--- src/rtl/riscv_mc_control_pkg.sv ---
// riscv_mc_control_pkg: shared types and encodings for the multi-cycle RV32I control unit.
// Contents: ALU operation classes, FSM states, trap causes, opcode classes,
// RV32I base opcodes, PcSel and MemToReg encodings.
package riscv_mc_control_pkg;

    typedef enum logic [1:0] {
        ALU_ADD    = 2'd0,
        ALU_RTYPE  = 2'd1,
        ALU_ITYPE  = 2'd2,
        ALU_BRANCH = 2'd3
    } aluop_t;

    typedef enum logic [2:0] {
        ST_FETCH,
        ST_DECODE,
        ST_EXEC,
        ST_MEM,
        ST_WB,
        ST_HALT
    } mc_state_t;

    typedef enum logic [1:0] {
        TRAP_NONE    = 2'd0,
        TRAP_ILLEGAL = 2'd1,
        TRAP_SYSTEM  = 2'd2,
        TRAP_TIMEOUT = 2'd3
    } trap_cause_t;

    typedef enum logic [3:0] {
        CLS_R,
        CLS_I,
        CLS_LOAD,
        CLS_STORE,
        CLS_BRANCH,
        CLS_JAL,
        CLS_JALR,
        CLS_LUI,
        CLS_AUIPC,
        CLS_SYSTEM,
        CLS_ILLEGAL
    } opc_class_t;

    localparam logic [6:0] OPC_RTYPE  = 7'b0110011;
    localparam logic [6:0] OPC_ITYPE  = 7'b0010011;
    localparam logic [6:0] OPC_LOAD   = 7'b0000011;
    localparam logic [6:0] OPC_STORE  = 7'b0100011;
    localparam logic [6:0] OPC_BRANCH = 7'b1100011;
    localparam logic [6:0] OPC_JAL    = 7'b1101111;
    localparam logic [6:0] OPC_JALR   = 7'b1100111;
    localparam logic [6:0] OPC_LUI    = 7'b0110111;
    localparam logic [6:0] OPC_AUIPC  = 7'b0010111;
    localparam logic [6:0] OPC_SYSTEM = 7'b1110011;

    localparam logic [1:0] PCSEL_PLUS4  = 2'd0;
    localparam logic [1:0] PCSEL_BRANCH = 2'd1;
    localparam logic [1:0] PCSEL_JALR   = 2'd2;

    localparam logic [2:0] M2R_ALU = 3'd0;
    localparam logic [2:0] M2R_MEM = 3'd1;
    localparam logic [2:0] M2R_PC4 = 3'd2;
    localparam logic [2:0] M2R_IMM = 3'd3;

endpackage

--- src/rtl/riscv_mc_control_opc_decode.sv ---
// mc_opc_decode: combinational opcode-to-class and legality decoder.
// Ports: opc_i (7-bit opcode) -> cls_o (instruction class), legal_o (opcode is one of the supported RV32I base opcodes).
module mc_opc_decode
    import riscv_mc_control_pkg::*;
(
    input  logic [6:0] opc_i,
    output opc_class_t cls_o,
    output logic       legal_o
);

    always_comb begin
        cls_o = CLS_ILLEGAL;
        case (opc_i)
            OPC_RTYPE:  cls_o = CLS_R;
            OPC_ITYPE:  cls_o = CLS_I;
            OPC_LOAD:   cls_o = CLS_LOAD;
            OPC_STORE:  cls_o = CLS_STORE;
            OPC_BRANCH: cls_o = CLS_BRANCH;
            OPC_JAL:    cls_o = CLS_JAL;
            OPC_JALR:   cls_o = CLS_JALR;
            OPC_LUI:    cls_o = CLS_LUI;
            OPC_AUIPC:  cls_o = CLS_AUIPC;
            OPC_SYSTEM: cls_o = CLS_SYSTEM;
            default:    cls_o = CLS_ILLEGAL;
        endcase
    end

    assign legal_o = (cls_o != CLS_ILLEGAL);

endmodule

--- src/rtl/riscv_mc_control.sv ---
// riscv_mc_control: multi-cycle RV32I control FSM (fetch/decode/exec/mem/wb/halt).
// Inputs : clk, reset (sync, active-high), inst_opc, take_branch, imem_ready, dmem_ready.
// Outputs: imem_req, CTL_* datapath strobes/selects, halted, trap_cause, instret.
// Optional: define RISCV_BUS_TIMEOUT_EN to halt with cause 3 after TIMEOUT_CYCLES
// consecutive bus wait cycles; otherwise bus waits are unbounded.
module riscv_mc_control
    import riscv_mc_control_pkg::*;
#(
    parameter int CNT_WIDTH      = 32,
    parameter int TIMEOUT_CYCLES = 255
) (
    input  logic                 clk,
    input  logic                 reset,
    input  logic [6:0]           inst_opc,
    input  logic                 take_branch,
    input  logic                 imem_ready,
    input  logic                 dmem_ready,
    output logic                 imem_req,
    output logic                 CTL_IrWrite,
    output logic                 CTL_PcWrite,
    output logic [1:0]           CTL_PcSel,
    output logic                 CTL_AluSrcA,
    output logic                 CTL_AluSrc,
    output aluop_t               CTL_AluOp,
    output logic                 CTL_MemRead,
    output logic                 CTL_MemWrite,
    output logic [2:0]           CTL_MemToReg,
    output logic                 CTL_RegWrite,
    output logic                 halted,
    output logic [1:0]           trap_cause,
    output logic [CNT_WIDTH-1:0] instret
);

    if (TIMEOUT_CYCLES < 1) begin : g_bad_timeout
        $error("TIMEOUT_CYCLES must be at least 1");
    end

    mc_state_t             state_q, state_d;
    logic [1:0]            cause_q, cause_d;
    logic [CNT_WIDTH-1:0]  cnt_q;
    logic                  retire;
    logic                  tmo;
    opc_class_t            cls;
    logic                  legal;

    mc_opc_decode u_dec (
        .opc_i   (inst_opc),
        .cls_o   (cls),
        .legal_o (legal)
    );

`ifdef RISCV_BUS_TIMEOUT_EN
    localparam int TW = $clog2(TIMEOUT_CYCLES + 1);
    logic [TW-1:0] wait_q;
    logic          pend;
    // A pending cycle is one with a request up and no ready; the counter is
    // zero whenever a request is granted or not outstanding, so it restarts on
    // every entry to FETCH or MEM.
    assign pend = (state_q == ST_FETCH && !imem_ready) || (state_q == ST_MEM && !dmem_ready);
    assign tmo  = pend && (wait_q == TW'(TIMEOUT_CYCLES - 1));
    always_ff @(posedge clk) begin
        wait_q <= (reset || !pend) ? '0 : wait_q + 1'b1;
    end
`else
    assign tmo = 1'b0;
`endif

    // Outputs decode the registered state; everything is forced low while
    // reset is sampled so a request never leaks into a reset cycle.
    always_comb begin
        state_d      = state_q;
        cause_d      = cause_q;
        retire       = 1'b0;
        imem_req     = 1'b0;
        CTL_IrWrite  = 1'b0;
        CTL_PcWrite  = 1'b0;
        CTL_PcSel    = PCSEL_PLUS4;
        CTL_AluSrcA  = 1'b0;
        CTL_AluSrc   = 1'b0;
        CTL_AluOp    = ALU_ADD;
        CTL_MemRead  = 1'b0;
        CTL_MemWrite = 1'b0;
        CTL_MemToReg = M2R_ALU;
        CTL_RegWrite = 1'b0;
        halted       = 1'b0;
        if (!reset) begin
            case (state_q)
                ST_FETCH: begin
                    imem_req = 1'b1;
                    if (imem_ready) begin
                        CTL_IrWrite = 1'b1;
                        CTL_PcWrite = 1'b1;
                        state_d     = ST_DECODE;
                    end else if (tmo) begin
                        state_d = ST_HALT;
                        cause_d = TRAP_TIMEOUT;
                    end
                end
                ST_DECODE: begin
                    state_d = (cls == CLS_SYSTEM || !legal) ? ST_HALT : ST_EXEC;
                    cause_d = (cls == CLS_SYSTEM) ? TRAP_SYSTEM : !legal ? TRAP_ILLEGAL : cause_q;
                end
                ST_EXEC: begin
                    state_d = ST_WB;
                    case (cls)
                        CLS_R: CTL_AluOp = ALU_RTYPE;
                        CLS_I: begin
                            CTL_AluSrc = 1'b1;
                            CTL_AluOp  = ALU_ITYPE;
                        end
                        CLS_LOAD, CLS_STORE: begin
                            CTL_AluSrc = 1'b1;
                            state_d    = ST_MEM;
                        end
                        CLS_BRANCH: begin
                            CTL_AluOp   = ALU_BRANCH;
                            CTL_PcWrite = take_branch;
                            CTL_PcSel   = PCSEL_BRANCH;
                            state_d     = ST_FETCH;
                            retire      = 1'b1;
                        end
                        CLS_JAL: begin
                            CTL_PcSel   = PCSEL_BRANCH;
                            CTL_PcWrite = 1'b1;
                        end
                        CLS_JALR: begin
                            CTL_PcSel   = PCSEL_JALR;
                            CTL_PcWrite = 1'b1;
                        end
                        CLS_AUIPC: begin
                            CTL_AluSrcA = 1'b1;
                            CTL_AluSrc  = 1'b1;
                        end
                        CLS_LUI: state_d = ST_WB;
                        default: begin
                            // Opcode changed under a decoded instruction.
                            state_d = ST_HALT;
                            cause_d = TRAP_ILLEGAL;
                        end
                    endcase
                end
                ST_MEM: begin
                    CTL_MemRead  = (cls == CLS_LOAD);
                    CTL_MemWrite = (cls != CLS_LOAD);
                    if (dmem_ready) begin
                        state_d = (cls == CLS_LOAD) ? ST_WB : ST_FETCH;
                        retire  = (cls != CLS_LOAD);
                    end else if (tmo) begin
                        state_d = ST_HALT;
                        cause_d = TRAP_TIMEOUT;
                    end
                end
                ST_WB: begin
                    CTL_RegWrite = 1'b1;
                    CTL_MemToReg = (cls == CLS_LOAD) ? M2R_MEM :
                                   (cls == CLS_JAL || cls == CLS_JALR) ? M2R_PC4 :
                                   (cls == CLS_LUI) ? M2R_IMM : M2R_ALU;
                    state_d      = ST_FETCH;
                    retire       = 1'b1;
                end
                ST_HALT: halted = 1'b1;
                default: state_d = ST_FETCH;
            endcase
        end
    end

    always_ff @(posedge clk) begin
        if (reset) begin
            state_q <= ST_FETCH;
            cause_q <= TRAP_NONE;
            cnt_q   <= '0;
        end else begin
            state_q <= state_d;
            cause_q <= cause_d;
            cnt_q   <= cnt_q + CNT_WIDTH'(retire);
        end
    end

    assign trap_cause = reset ? 2'd0 : cause_q;
    assign instret    = reset ? '0 : cnt_q;

endmodule
--- config.mk ---
export PLATFORM = asap7
export DESIGN_NAME = riscv_mc_control
export DESIGN_NICKNAME = d
export VERILOG_FILES = /design/src/rtl/riscv_mc_control_pkg.sv /design/src/rtl/riscv_mc_control_opc_decode.sv /design/src/rtl/riscv_mc_control.sv
export SDC_FILE = /design/constraint.sdc
export NUM_CORES = 1
export LEC_CHECK = 0
export ABC_CLOCK_PERIOD_IN_PS = 550
export BUFFER_PORTS_ARGS = -buffer_cell BUFx2_ASAP7_75t_R
export CAP_MARGIN = 20
export CELL_PAD_IN_SITES_DETAIL_PLACEMENT = 1
export CELL_PAD_IN_SITES_GLOBAL_PLACEMENT = 2
export CORE_ASPECT_RATIO = 1.2
export CORE_MARGIN = 1.5
export CORE_UTILIZATION = 38
export CORNER = TC
export CTS_CLUSTER_SIZE = 10
export DETAILED_ROUTE_END_ITERATION = 10
export GPL_TIMING_DRIVEN = 0
export PLACE_DENSITY = 0.95
export SETUP_SLACK_MARGIN = 15.0
export SLEW_MARGIN = 20
export SYNTH_ARGS = -nofsm -noshare
export SYNTH_HDL_FRONTEND = slang
export SYNTH_SLANG_ARGS = --single-unit
--- constraint.sdc ---
# times in ps, capacitances in fF
create_clock -name clk -period 550 [get_ports clk]
set_input_delay 110 -clock clk [delete_from_list [all_inputs] [get_ports clk]]
set_output_delay 110 -clock clk [all_outputs]
set_load 2 [all_outputs]
### Word level (Yosys, flattened, before mapping)

Cells that the tools add are included.

* add/subtract/negate cells: 1
* equal/unequal tests: 30
* multiplexer cells: 50
* bitwise operators: 1
* reduce and logical (&&, ||, !) cells: 14

Operators with widths (number)
* case mux 4 bit (10 select lines): 1
* adder 32 x 1 -> 32 bit: 1
* two-way mux 32 bit: 1
* equality test 7 bit (second input constant): 4
* two-way mux 2 bit: 13
* two-way mux 1 bit: 23
* equality test 7 x 6 -> 1 bit (second input constant): 3
* equality test 4 x 3 -> 1 bit (second input constant): 4
* case mux 3 bit (5 select lines): 1
* equality test 7 x 5 -> 1 bit (second input constant): 2
* two-way mux 3 bit: 4
* case mux 3 bit (3 select lines): 1
* OR reduction 9 bit: 1
* equality test 4 x 2 -> 1 bit (second input constant): 2
* equality test 4 bit (second input constant): 2
* case mux 2 bit (2 select lines): 2
* equality test 7 x 2 -> 1 bit (second input constant): 1
* equality test 3 x 2 -> 1 bit (second input constant): 2
* equality test 3 bit (second input constant): 2
* != test 2 bit (second input constant): 3
* case mux 2 bit (3 select lines): 1
* AND reduction 3 bit: 2
* OR reduction 2 bit: 3
* OR reduction 6 bit: 1
* 14 further kinds: 16

* register bits: 37
* input bits: 12
* output and inout bits: 50

### Longest topological paths before layout

Gate-level depths: netlist of the first run.

* word-level depth: 8
* gate-level depth with buffers: 9
* gate-level depth less buffers: 6

### By module

Synthesis of the first run repeated with hierarchy kept, for this count alone.

* cell total of the unflattened synthesis: 364
* area, all modules: 41.116 µm²

Modules (own cells, without submodules)
* riscv_mc_control: instances 1, cells an instance 332, area an instance 38.025 µm²
* mc_opc_decode: instances 1, cells an instance 32, area an instance 3.091 µm²

### Worst setup path before layout of the first run

OpenSTA, ideal clock, no wires.

* path type: input -> output
* start: input port inst_opc[6]
* end: output port CTL_PcSel[0]
* arrival time: 303.3 ps
* data required time: 440.0 ps
* setup slack: 136.7 ps
* stages: 7
* buffers on the path: 1
* cells stage by stage: BUFx6f > INVx1 > AND5x1 > AO32x1 > NOR2x1 > NOR2x1 > AND4x1

* cells in the longest elaborated chain, start to end: 7
* elaborated cells between the ends (all ways): 18
* those cells by class: eq/ne: 13; mux: 4; reduce/logical: 1

RTL lines
* start: declaration: RTL line riscv_mc_control.sv:14 `input logic [6:0] inst_opc,`
* equality test 7 bit, or another cell as far along: RTL line riscv_mc_control_opc_decode.sv:13 `case (opc_i)`
* case mux 4 bit (10 select lines) (*): RTL line riscv_mc_control_opc_decode.sv:13
* equality test 4 x 3 -> 1 bit: RTL line riscv_mc_control.sv:105 `case (cls)`
* OR reduction 2 bit (no source line)
* case mux 2 bit (2 select lines) (*): RTL line riscv_mc_control.sv:105
* two-way mux 2 bit (*): RTL line riscv_mc_control.sv:87 `case (state_q)`
* two-way mux 2 bit (*): RTL line riscv_mc_control.sv:86 `if (!reset) begin`
* end: declaration: RTL line riscv_mc_control.sv:21 `output logic [1:0] CTL_PcSel,`

Every way passes the cells marked *; elsewhere a longest branch is shown, timed or not.

### Final worst setup path of the first run

* start: input port inst_opc[3]
* end: output port CTL_PcSel[1]

The elaborated chain is that of the path after synthesis.

==> flow_summary.json, run 1 <==
{
  "outcome": "complete, no violations",
  "cts-root-buf": "BUFx4",
  "tns_ps": 0,
  "die_x_um": 12.32,
  "area_growth_pct": 18.51,
  "ys_seq_area_share_pct": 27.23,
  "drtIter0Drc": 27,
  "tightest_slew_ps": 82.98,
  "slowest_delay_ps": 50,
  "antennaDiodeCount": 0,
  "cp-start-kind": "input port",
  "drc": 0,
  "arrival_ps": 337,
  "final_max_slew_viol_count": 0,
  "die_area_um2": 174.8,
  "end_kind": "output pin",
  "first_pass_iters": 2,
  "finalSetupViolCount": 0,
  "cts.clk_slew.worst_paths_ps": 25,
  "crit_type": "input port to output pin",
  "p_sw_mw": 0.07597,
  "post-cts-setup-buffers": 0,
  "cp_top_family": "simple AND/OR/NAND/NOR gates",
  "via_count": 3030,
  "final_common_cell": "BUFx2",
  "finalPower_mw": 0.2323,
  "cp_cell_sequence": "BUFx2 > INVx1 > AND5x1 > AO32x1 > NOR2x1 > NOR2x1 > AND4x1 > BUFx2",
  "ff2ff_setup_slack_ps": 203,
  "finalCritPeriodShare_pct": 81.25,
  "peakVddDrop_uv": 1124,
  "p_sw_share_pct": 32.71,
  "power_density_nw_per_um2": 4946,
  "drive_above_1_share_pct": 40.56,
  "grt_pass1_vias": 3020,
  "power.internal_mw": 0.1563,
  "whs_path_depth": 3,
  "yosysWarningCount": 1,
  "finalCriticalPeriod_ps": 446.9,
  "gr-usage-all-layers_pct": 6.125,
  "slew_headroom_pct": 74.07,
  "hpwlAfterDp_um": 707.1,
  "power_frac_comb_pct": 33.9,
  "cts_tree": "done",
  "cpMaxStageDelayCell": "AND5x1",
  "fin_ws_ps": 103.1,
  "numPortBuffers": 55,
  "p_leak_nw": 46.07,
  "fin_worst_skew_ps": 3.325,
  "grt_pass1_wl_um": 1414,
  "hold_buffers": 0,
  "ctsResizeCount": 0,
  "htree_levels": 2,
  "mostFrequentLayoutCells": "70 x BUFx2, 44 x NOR2x1, 37 x DFFHQNx1",
  "clk_latency_ps": 56,
  "clockBufferDepth": 2,
  "p_clk_share_pct": 26.1,
  "syn-cell-area_um2": 39.63,
  "r2r_end": "cnt_q[28]",
  "cp_max_fo": 6,
  "fillCellCount": 680,
  "hold_violations": 0,
  "core_um2": 100.3,
  "die_y_um": 14.19,
  "place_ws_ps": 104.1,
  "wl_um": 886,
  "start_util_pct": 39.51,
  "ant_nets": 0,
  "place_congestion": 0.5305,
  "wire_per_inst_um": 1.877,
  "io_pins": 62,
  "num_rows": 40,
  "syn_avg_cell_area_um2": 0.1204,
  "synth_fp_nets": 341,
  "ys_types": 33,
  "synth_cells": 329,
  "nets": 403,
  "p_seq_share_pct": 40.0,
  "timing.rr.start": "state_q[1]",
  "cts_buffers": 5,
  "ys_ff_latch": 37,
  "whs_endpoint": "cnt_q[31]",
  "rr_worst_depth": 8,
  "crit_buf_inv": 3,
  "max_freq_mhz": 2238,
  "cp.required_ps": 440,
  "drv_cap": 0,
  "rsz0062_at_grt": "no",
  "viasPerCell": 6.419,
  "gr-total-overflow": 0,
  "hold_path_startpoint": "cnt_q[31]",
  "grt_max_degree": 12,
  "cts.sinks": 37,
  "min-delay-path-class": "flip-flop to flip-flop"
}
synth_stat cells (all sizes together):
| library cell | count | area [um2] |
|---|---|---|
| AND2 | 28 | 2.624 |
| AND3 | 20 | 1.866 |
| AND4 | 7 | 0.7290 |
| AND5 | 1 | 0.1166 |
| AO21 | 6 | 0.5249 |
| AO32 | 3 | 0.3499 |
| AOI21 | 4 | 0.4666 |
| AOI221 | 1 | 0.2041 |
| BUF | 26 | 2.683 |
| DFFHQN | 37 | 10.79 |
| INV | 18 | 0.8456 |
| NAND2 | 10 | 0.8748 |
| NOR2 | 44 | 3.849 |
| OA21 | 6 | 0.6124 |
| OA211 | 4 | 0.4666 |
| OAI21 | 15 | 1.750 |
| OR2 | 10 | 0.8748 |
| OR3 | 35 | 3.076 |
| OR4 | 24 | 2.464 |
| OR5 | 9 | 1.050 |
| TIELO | 1 | 0.04374 |
| XNOR2 | 3 | 0.4811 |
| XOR2 | 17 | 2.887 |
registers in the layout, summed over array words and instances, names as in the netlist:
register / count
cnt_q: 32
state_q: 3
cause_q: 2
worst max-delay path by stage:
stage                        end  cells after the start  slack [ps]         from
CTS                 CTL_PcSel[1]                      8         103  inst_opc[3]
floorplan           CTL_PcSel[0]                      7         137  inst_opc[6]
global placement      CTL_AluSrc                      8         106  inst_opc[3]
detailed placement  CTL_PcSel[1]                      8         104  inst_opc[3]
finish              CTL_PcSel[1]                      8         103  inst_opc[3]
global route        CTL_PcSel[1]                      8          94  inst_opc[3]
cell type report:
type                       instances  area [um2]  area share [%]
tap                               80       2.333           4.967
sequential                        37       10.79           22.97
tie                                1     0.04374         0.09314
buffer                            26       2.683           5.713
timing repair buffer              55       4.010           8.538
inverter                          18      0.8456           1.801
multi-input combinational        247       25.27           53.80
clock buffer                       8      0.9914           2.111
metrics by stage:
step                      cells  area (um2)  hold WS, ps  utilization [%]
after floorplan             329       39.63        70.25                -
after global placement      464       45.97        71.10            45.83
after detailed placement    464       45.97        72.80            45.83
after CTS                   472       46.96        72.78            46.82
after global routing        472       46.96        75.33            46.82
final                       472       46.96        71.23            46.82
worst min-delay path, stage by stage (launching register included):
cell and delay [ps]:
DFFHQNx1 56, NOR2x1 17, OAI21x1 8, NAND2x1 7
routing by layer:
layer | wire length (um) | GRT usage [%]
M2 | 326 | 12.19
M3 | 470 | 13.70
M4 | 54 | 1.898
M5 | 34 | 1.769
M6 | 0 | 0
M7 | 0 | 0
cell families after synthesis:
logic type | count (synthesis) | share of synthesized area (%)
and+or+nand+nor | 188 | 44.22
buffers and inverters | 44 | 8.904
AOI/OAI and AO/OA | 39 | 11.04
DFF | 37 | 27.23
xor gates and xnor gates | 20 | 8.499
other | 1 | 0.1104
power groups by stage:
stage | Clock [mW] | Combinational [mW] | Sequential (mW)
final | 0.0607 | 0.0788 | 0.0928
after global routing | 0.0636 | 0.0829 | 0.0931
after CTS | 0.0614 | 0.0792 | 0.0929
after detailed placement | 0 | 0.0788 | 0.0963
after global placement | 0 | 0.0785 | 0.0963
after floorplan | 0 | 0.0658 | 0.0958
Power figures use the tool's default switching activity.
==> run 2, diff against run 1 <==
Settings changed: ABC_AREA from default to 1, ABC_CLOCK_PERIOD_IN_PS 550 to 410, CORE_UTILIZATION 38 to 32, PLACE_DENSITY 0.95 to 0.87.
Clock period 550 ps to 410 ps, I/O delays scaled along.
==> run 2 against run 1 <==
Effect of this change:
- setup slack worse by 91 ps
- worst hold slack lost 6.0 ps
- cell area increased by 27%
- utilization shrank 5.2 points
- synthesized cell count grew 30%
- global-route usage rose by 0.26 points
- clock skew up 0.96 ps
- sequential power increased by 22%
- critical path depth grew 4
- largest power group unchanged
==> flow_summary.json, run 2 <==
{
  "outcome": "complete, no violations",
  "arrival_ps": 316,
  "first_pass_iters": 2,
  "io_pins": 62,
  "place_congestion": 0.5790,
  "fin_ws_ps": 12.39,
  "die_y_um": 16.31,
  "yosysWarningCount": 1,
  "syn_avg_cell_area_um2": 0.1101,
  "grt_pass1_wl_um": 1878,
  "hold_violations": 0,
  "clockBufferDepth": 2,
  "top_regs": "cnt_q: 32 flops, state_q: 3 flops, cause_q: 2 flops",
  "postLayoutCoreUtil_pct": 41.60,
  "core_um2": 143.5,
  "finalCritPeriodShare_pct": 96.98,
  "whs_path_depth": 1,
  "grt_max_degree": 13,
  "hpwlAfterDp_um": 995.5,
  "drive_above_1_share_pct": 37.81,
  "finalPower_mw": 0.2599,
  "gr-total-overflow": 0,
  "drv_cap": 0,
  "final_common_cell": "INVx1",
  "grt_pass1_vias": 3757,
  "place_ws_ps": -39.94,
  "numPortBuffers": 58,
  "viasPerCell": 5.990,
  "htree_levels": 2,
  "syn-cell-area_um2": 47.23,
  "synth_common_cells": "80 x INVx1, 70 x NOR2x1, 37 x DFFHQNx1",
  "mostFrequentLayoutCells": "72 x INVx1, 67 x NOR2x1, 64 x BUFx2",
  "nets": 532,
  "async_flop_share_pct": 0,
  "wl_um": 1209,
  "drc": 0,
  "num_rows": 48,
  "rr_worst_depth": 11,
  "yosys-top-cells-area": "DFFHQNx1 23%, NOR2x1 13%, INVx1 7.4%",
  "cp-start-kind": "input port",
  "cts_tree": "done",
  "end_kind": "output pin",
  "cts_buffers": 5,
  "synth.top_cell.area_share_pct": 22.85,
  "cts.clk_slew.worst_paths_ps": 24,
  "finalCriticalPeriod_ps": 397.6,
  "ys_types": 32,
  "rsz0062_at_grt": "yes",
  "cts-root-buf": "BUFx4",
  "largest_register_ffs": 32,
  "hold_buffers": 0,
  "synth_cells": 429,
  "hold_slack_ps": 65.18,
  "yosysMostFrequentCell": "INVx1",
  "start_util_pct": 32.92,
  "final_max_slew_viol_count": 0,
  "power_density_nw_per_um2": 4356,
  "ant_nets": 0,
  "ys_ff_latch": 37,
  "yosys.area.top_type": "DFFHQNx1",
  "peakVddDrop_uv": 3239,
  "wire_per_inst_um": 1.959,
  "p_leak_nw": 56.64,
  "slew_headroom_pct": 76.31,
  "synth_ff_type": "DFFHQNx1",
  "clk_latency_ps": 58,
  "via_count": 3696,
  "drtIter0Drc": 24,
  "gr-usage-all-layers_pct": 6.382,
  "synth_fp_nets": 441,
  "crit_type": "input port to output pin",
  "fin_worst_skew_ps": 4.288,
  "regMostFlops": "cnt_q",
  "cp.required_ps": 328,
  "antennaDiodeCount": 0,
  "die_x_um": 14.09,
  "cp_max_fo": 5,
  "tightest_slew_ps": 75.80,
  "die_area_um2": 229.7,
  "max_freq_mhz": 2515,
  "ys_seq_area_share_pct": 22.85,
  "finalSetupViolCount": 0,
  "cts.sinks": 37,
  "min-delay-path-class": "flip-flop to flip-flop",
  "area_growth_pct": 26.37
}
==> run 2: changes by cell type in the layout (fill, tap and decap cells not counted), sizes merged, moves of 20 or more <==
cell	previous run	this run
AOI21	4	24
INV	18	84
NOR2	44	77
OR3	35	5
NAND3	0	21
==> run 2: final cells by class <==
cell class	count	area, um2
Fill cell	982	83.79
Multi-Input combinational cell	291	32.11
Sequential cell	37	10.79
Timing Repair Buffer	84	7.523
Inverter	83	3.849
Tap cell	96	2.799
Buffer	17	1.429
Clock buffer	7	1.064
Clock inverter	1	0.07290
Tie cell	1	0.04374
==> run 2: layer usage <==
layer	track usage, %	wire length (um)	up-vias	share of wire (%)
M1	-	-	1538	-
M2	11.97	429	2002	35
M3	15.11	679	124	56
M4	1.815	63	32	5.2
M5	1.526	36	0	3.0
M6	0	0	0	0
M7	0	0	-	0
==> run 2: logic make-up (layout without fill, tap and decap cells) <==
| group | count (synthesis) | after routing | synth area share [%] |
|---|---|---|---|
| AND/OR/NAND/NOR | 221 | 221 | 49.09 |
| buffers and inverters | 100 | 192 | 10.56 |
| flip-flops | 37 | 37 | 22.85 |
| AO/OA/AOI/OAI | 64 | 64 | 15.38 |
| other | 1 | 1 | 0.09262 |
| XOR/XNOR | 6 | 6 | 2.038 |
==> run 2: path summary, 6_finish.rpt <==
kind / start / endpoint / slack (ps)
worst max-delay path: inst_opc[0] / CTL_MemRead / 12
worst min-delay path: cnt_q[5] / cnt_q[5] / 65
worst max register to register: state_q[1] / cnt_q[16] / 41
worst min register to register: cnt_q[5] / cnt_q[5] / 65
==> run 2: per-stage QoR <==
stage	instance area, um2	setup TNS (ps)	cells
2_1_floorplan	47.22	0	429
3_3_place_gp	54.25	-672.8	583
3_5_place_dp	54.25	-797.8	583
4_1_cts	58.15	0	609
5_1_grt	59.68	0	617
6_report	59.68	0	617
==> run 2: repair_timing <==
action	CTS	global route
setup endpoints to repair	6	4
pin swaps	24	23
setup buffers	18	8
resized for setup	36	16
==> run 2: critical path: stages <==
cell and delay (ps):
BUFx12f 13, NAND2x2 18, INVx2 13, NAND2x2 21, NOR2x2 19, OAI21x1 20, NAND2x1 17, AOI21x1 19
NAND2x1 15, OR4x1 42, NOR2x1 13, BUFx3 21
==> run 2: where the power goes <==
group / internal, mW / switching (mW)
clock: 0.0517 / 0.0401
combinational: 0.0233 / 0.0317
sequential: 0.110 / 0.00277
